===== config.mk =====
export PLATFORM = ihp-sg13g2
export DESIGN_NAME = pipe_hazard_ctrl
export DESIGN_NICKNAME = d
export VERILOG_FILES = /design/src/rtl/pipe_hazard_ctrl.sv
export SDC_FILE = /design/constraint.sdc
export NUM_CORES = 1
export LEC_CHECK = 0
export BUFFER_PORTS_ARGS = -buffer_cell sg13g2_buf_2
export CORE_AREA = 20 20 83 86
export DETAILED_ROUTE_END_ITERATION = 8
export DIE_AREA = 0 0 103 106
export PLACE_DENSITY = 0.47
export SETUP_SLACK_MARGIN = 0.2
export SLEW_MARGIN = 40
export SYNTH_ARGS = -nofsm -noshare
export SYNTH_HDL_FRONTEND = slang
export SYNTH_SLANG_ARGS = --single-unit

===== constraint.sdc =====
create_clock -name clk -period 1.2 [get_ports clk]
set_input_delay 0.06 -clock clk [delete_from_list [all_inputs] [get_ports clk]]
set_output_delay 0.06 -clock clk [all_outputs]
set_load 0.02 [all_outputs]

===== src/rtl/pipe_hazard_ctrl.sv =====
// ---------------------------------------------------------------------------
// pipe_hazard_ctrl
//   Pipeline sequencer for the fetch/decode/execute pipeline. Turns decode
//   hazard/redirect/trap flags and execute-stage resource status into the
//   hold/kill controls of the fe2de and de2ex pipeline registers and the
//   PC-select mux. Owns the multi-cycle mul/div wait and the data-memory wait.
//
// Parameters
//   MD_CYCLES : execute cycles an MD op occupies, counted from issue (2..63)
//   CNT_W     : MD down-counter width, must hold MD_CYCLES-1
//
// Ports
//   clk, rst            : core clock, synchronous active-high reset
//   de_valid            : decode slot holds a valid instruction
//   de_stall            : load-use hazard from decode
//   de_sl_conflict      : store->load conflict from decode
//   branch_predict_err  : decode branch resolution disagrees with prediction
//   de_exp / de_mret    : decode ecall/ebreak trap / mret
//   de_md_op            : decode mul/div op
//   ex_mem_en           : execute stage has a data-memory access
//   dmem_ready          : data memory accepts/completes the access this cycle
//   pc_hold             : fetch PC keeps its value
//   fe2de_hold/_kill    : fe2de register keeps its value / loads a bubble
//   de2ex_hold/_kill    : de2ex register keeps its value / loads a bubble
//   pc_sel              : 0 seq/predicted, 1 branch target, 2 trap vector, 3 mepc
//   md_busy             : MD op in progress
//   state_dbg           : current state encoding
// ---------------------------------------------------------------------------
module pipe_hazard_ctrl #(
  parameter int MD_CYCLES = 32,
  parameter int CNT_W     = 6
) (
  input  logic       clk,
  input  logic       rst,
  input  logic       de_valid,
  input  logic       de_stall,
  input  logic       de_sl_conflict,
  input  logic       branch_predict_err,
  input  logic       de_exp,
  input  logic       de_mret,
  input  logic       de_md_op,
  input  logic       ex_mem_en,
  input  logic       dmem_ready,
  output logic       pc_hold,
  output logic       fe2de_hold,
  output logic       fe2de_kill,
  output logic       de2ex_hold,
  output logic       de2ex_kill,
  output logic [1:0] pc_sel,
  output logic       md_busy,
  output logic [1:0] state_dbg
);

  typedef enum logic [1:0] {
    ST_RUN      = 2'd0,
    ST_MD_WAIT  = 2'd1,
    ST_MEM_WAIT = 2'd2,
    ST_DRAIN    = 2'd3
  } state_e;

  localparam logic [1:0] PC_SEQ  = 2'd0;
  localparam logic [1:0] PC_BR   = 2'd1;
  localparam logic [1:0] PC_TRAP = 2'd2;
  localparam logic [1:0] PC_MEPC = 2'd3;

  localparam logic [CNT_W-1:0] MD_LOAD = CNT_W'(MD_CYCLES - 1);
  localparam logic [CNT_W-1:0] CNT_ONE = CNT_W'(1);

  state_e           state_q, state_d;
  logic [CNT_W-1:0] md_cnt_q, md_cnt_d;

  // Decode flags only mean something when the decode slot is valid.
  logic mem_block, stall_hit, exp_hit, mret_hit, bpe_hit, md_hit;

  assign mem_block = ex_mem_en & ~dmem_ready;
  assign stall_hit = de_valid & (de_stall | de_sl_conflict);
  assign exp_hit   = de_valid & de_exp;
  assign mret_hit  = de_valid & de_mret;
  assign bpe_hit   = de_valid & branch_predict_err;
  assign md_hit    = de_valid & de_md_op;

  // NOTE: state registers use non-blocking assignments so every flop samples
  // the pre-edge values of the others, independent of statement order.
  always_ff @(posedge clk) begin
    if (rst) begin
      state_q  <= ST_RUN;
      md_cnt_q <= '0;
    end else begin
      state_q  <= state_d;
      md_cnt_q <= md_cnt_d;
    end
  end

  // NOTE: every output and next-state signal gets a default at the top of the
  // block, so no path through the case leaves one unassigned (no latches).
  always_comb begin
    pc_hold    = 1'b0;
    fe2de_hold = 1'b0;
    fe2de_kill = 1'b0;
    de2ex_hold = 1'b0;
    de2ex_kill = 1'b0;
    pc_sel     = PC_SEQ;
    md_busy    = 1'b0;
    state_d    = state_q;
    md_cnt_d   = md_cnt_q;

    if (rst) begin
      // Flush both pipeline registers while reset is held, whatever state we
      // were in; the register process returns to RUN with a cleared counter.
      fe2de_kill = 1'b1;
      de2ex_kill = 1'b1;
      state_d    = ST_RUN;
      md_cnt_d   = '0;
    end else begin
      case (state_q)
        ST_RUN: begin
          if (mem_block) begin
            // Memory wait freezes the whole pipe and masks every decode event.
            pc_hold    = 1'b1;
            fe2de_hold = 1'b1;
            de2ex_hold = 1'b1;
            state_d    = ST_MEM_WAIT;
          end else if (stall_hit) begin
            // Decode operands are stale: hold the front end, inject one bubble,
            // and ignore any redirect, trap or MD issue seen this cycle.
            pc_hold    = 1'b1;
            fe2de_hold = 1'b1;
            de2ex_kill = 1'b1;
          end else if (exp_hit || mret_hit) begin
            // Trap/mret instruction itself proceeds to execute; the fetch behind
            // it is wrong-path and so is the next one, flushed in DRAIN.
            pc_sel     = exp_hit ? PC_TRAP : PC_MEPC;
            fe2de_kill = 1'b1;
            state_d    = ST_DRAIN;
          end else if (bpe_hit) begin
            pc_sel     = PC_BR;
            fe2de_kill = 1'b1;
          end else if (md_hit) begin
            state_d  = ST_MD_WAIT;
            md_cnt_d = MD_LOAD;
          end
        end

        ST_MD_WAIT: begin
          md_busy  = 1'b1;
          md_cnt_d = md_cnt_q - CNT_ONE;
          if (md_cnt_q == CNT_ONE) begin
            // Completion cycle: holds drop so the result retires and the pipe
            // advances at the end of this cycle.
            state_d = ST_RUN;
          end else begin
            pc_hold    = 1'b1;
            fe2de_hold = 1'b1;
            de2ex_hold = 1'b1;
          end
        end

        ST_MEM_WAIT: begin
          if (dmem_ready) begin
            state_d = ST_RUN;
          end else begin
            pc_hold    = 1'b1;
            fe2de_hold = 1'b1;
            de2ex_hold = 1'b1;
          end
        end

        ST_DRAIN: begin
          fe2de_kill = 1'b1;
          de2ex_kill = 1'b1;
          state_d    = ST_RUN;
        end

        default: begin
          state_d = ST_RUN;
        end
      endcase
    end
  end

  assign state_dbg = state_q;

endmodule


==> key figures <==
Clock tree
  • Clk root buf: sg13g2_buf_2
  • Clock tree from TritonCTS: built
  • CTS Sinks: 8
  • Clock input transition at the sequential cells of the worst setup and hold paths: 50 ps
  • Later-pin clock latency in the skew report: 150 ps
  • Maximum buffer depth of the clock tree: 2
  • Post-cts hold buffer count: 0
  • H-tree levels: 1
  • TritonCTS buffer count: 3

Floorplanning
  • Tapcells: 0
  • Vertical extent of the die: 106 µm
  • Die area: 10900 µm²
  • Core ar.: 3770 µm²
  • Placement Rows: 16
  • Count of boundary I/O pins: 21
  • Starting Density: 0.303
  • Die outline width: 103 µm

Detailed routing
  • Antenna viol nets, final: 0
  • Number of detailed-routing iterations run before antenna repair: 4
  • Routed wire length on Metal4: 11 µm
  • Vias per cell: 5.39
  • Iter 0 DRT Violations: 27
  • Total routed wirelength: 2.81 mm
  • Routed vias: 733
  • Metal3 Routed Length: 1.14 mm
  • DRC Markers: 0
  • WL per Instance: 20.7 µm
  • Wire length on Metal2: 1.66 mm
  • Highest signal layer in the routed design: Metal4

Place
  • Total of buffers placed on input and output ports: 20
  • Placed wire-length estimate after detailed placement: 2.15 mm
  • Placement-stage worst setup slack: 189 ps
  • Gpl congestion: 0.479

Power
  • Leakage power of the design: 138 nW
  • Worst vdd ir: 3700 µV
  • Power per cell area: 403 nW/µm²

Synth
  • Portion of synthesized cell area occupied by the leading cell type: 0.342
  • Fraction of the yosys area taken by sequential cells: 0.342
  • Count of warnings emitted by yosys: 1
  • Number of synthesized register bits: 8
  • Synth top area cells: sg13g2_dfrbpq_1 34%, sg13g2_a21oi_1 9.5%, sg13g2_nor2_1 7.6%, sg13g2_nor3_1 6.3%, sg13g2_nor4_2 5.7%
  • Post-Syn Instances: 87
  • Post-Syn Area per Cell: 13.2 µm²
  • Synthesized cell area: 1140 µm²
  • Count of different cell masters after synthesis: 23
  • Library cell occupying the most area in the post-synthesis netlist: sg13g2_dfrbpq_1

Setup path
  • Crit Reg-Reg Endpoint: md_cnt_q[4]$_SDFFE_PP0P_
  • Endpoint kind of the worst setup timing path: output pin
  • Internal reg-to-reg setup slack: 250 ps
  • Cell-by-cell listing of the critical path: nor2_2, nand4_1, buf_2, a21oi_2, buf_2, nor2_2, buf_8
  • Crit Path Class: reg2out
  • Required @ worst endpoint: 1140 ps
  • Max stage delay on crit path: 210 ps
  • Gate family responsible for the most delay along the worst path: buffers and inverters
  • CP bufs+invs: 3
  • Kind of start point of the critical path: flip-flop
  • RR Startpoint: md_cnt_q[1]$_SDFFE_PP0P_
  • Crit path max-delay cell type: sg13g2_dfrbpq_2
  • Logic depth of the worst register-to-register path: 4
  • Crit Path Max Fanout: 5
  • Data arrival time of the critical path: 970 ps

STA
  • Max-fanout violation count: 0
  • Final critical-path required period: 1030 ps
  • Setup repair after global routing missed its margin: true
  • Relative slew margins: 0.891
  • Actual slew at the worst max-slew pin: 272 ps
  • Top achievable clock speed: 0.972 GHz
  • Setup total negative slack: 0 ps
  • Fin crit share: 0.858
  • Number of slew-limit violations in the final report: 0
  • Largest clock skew in the final design: 3.54 ps
  • Fin. Hold Viols: 0
  • Worst setup slack after layout: 171 ps
  • Count of final setup violators: 0

Layout
  • Layout overhead on the synthesized area: 42.8%
  • Net count, final: 149
  • Fraction of layout instances using a drive strength above 1: 0.353
  • Most common cell after layout, fill and taps aside: sg13g2_buf_2
  • Diodes inserted: 0
  • Highest-count cells in the layout ignoring fill and taps: 26 x sg13g2_buf_2, 16 x sg13g2_buf_1, 10 x sg13g2_a21oi_1

Global routing
  • Aggregate global-route resource usage: 0.0370
  • First-pass GRT wire length: 4.40 mm
  • Pin count of the biggest net entering global routing: 9
  • Grt total ovfl: 0
  • Vias in the first global route: 762
  • Initial antenna violation count: 0

Worst hold path
  • Worst hold path stage count: 2
  • Type of the worst min-delay path: in2reg
  • Endpoint of the worst hold path: state_dbg[0]$_SDFFE_PP0P_
  • Launch point of the worst hold path: rst

Status
  • Result of the run: finished, final reports clean

Job
  • Number of maximum-capacitance violations: 0
[stage by stage]
step	cell area, µm²	power, mW	std cells	hold slack [ps]	util
floorplan	1200	0.472	94	167	-
global placement	1390	0.520	116	239	0.368
detailed placement	1390	0.519	116	230	0.368
CTS	1500	0.640	125	61.6	0.399
global route	1630	0.689	136	62.4	0.433
finish	1630	0.659	136	66.9	0.433
[cells in the mapped netlist]
| cell | instances |
|---|---|
| sg13g2_a21oi_1 | 12 |
| sg13g2_a221oi_1 | 1 |
| sg13g2_dfrbpq_1 | 8 |
| sg13g2_a21o_1 | 3 |
| sg13g2_inv_1 | 3 |
| sg13g2_nor4_1 | 1 |
| sg13g2_buf_1 | 2 |
| sg13g2_nor4_2 | 3 |
| sg13g2_tiehi | 1 |
| sg13g2_o21ai_1 | 3 |
| sg13g2_nor2_1 | 12 |
| sg13g2_and3_1 | 2 |
| sg13g2_or2_1 | 1 |
| sg13g2_nand3_1 | 5 |
| sg13g2_nand2_1 | 6 |
| sg13g2_nand3b_1 | 1 |
| sg13g2_buf_4 | 1 |
| sg13g2_nand2b_1 | 7 |
| sg13g2_nor2b_2 | 2 |
| sg13g2_nor3_1 | 8 |
| sg13g2_nor2b_1 | 2 |
| sg13g2_a22oi_1 | 2 |
| sg13g2_nand4_1 | 1 |
[cell families after synthesis]
kind of cell / Yosys count / synth area share
AOI/OAI and AO/OA: 21 / 0.184
and+or+nand+nor: 51 / 0.428
other: 1 / 0.00634
DFF: 8 / 0.342
buffers and inverters: 6 / 0.0396
[worst register-to-register path: cells and delay by family (launching register included)]
family           cells  stage delay (ps)
AND/OR/NAND/NOR      4              600
flip-flops           1              210
[flip-flops by register name, indices dropped and copies added (netlist names)]
name and cells:
state_dbg 2, md_cnt_q 6
[power by group]
part / internal (mW) / switching [mW]
Clock: 0.0495 / 0.0599
Sequential: 0.380 / 0.00849
Combinational: 0.0757 / 0.0847
[routing by layer]
| layer | vias to the layer above | global-route usage |
|---|---|---|
| Metal5 | - | 0 |
| Metal3 | 4 | 0.0599 |
| Metal1 | 406 | - |
| Metal4 | 0 | 0 |
| Metal2 | 323 | 0.0929 |
[worst max-delay path by stage]
stage	start	end	slack, ps	cells past startpoint
2_1_floorplan	state_dbg[1]$_SDFFE_PP0P_	pc_sel[0]	260	4
3_3_place_gp	ex_mem_en	pc_sel[0]	210	6
3_5_place_dp	ex_mem_en	pc_sel[0]	190	6
4_1_cts	state_dbg[1]$_SDFFE_PP0P_	fe2de_hold	200	7
5_1_grt	md_cnt_q[1]$_SDFFE_PP0P_	de2ex_hold	120	7
6_report	md_cnt_q[1]$_SDFFE_PP0P_	de2ex_hold	170	7
[what timing repair did]
| item | CTS | global route |
|---|---|---|
| endpoints found under the setup margin | 6 | 7 |
| gates resized for setup | 6 | 11 |
| setup buffers | 6 | 11 |
| pin swaps | 2 | 5 |
[cell type report]
class	count	area [µm²]
inverter	3	18.1
multi-input combinational	72	733
sequential	8	403
clock buffer	3	27.2
timing repair buffer	42	396
fill	260	2140
tie	8	58.1
(Power assumes the default switching activity.)
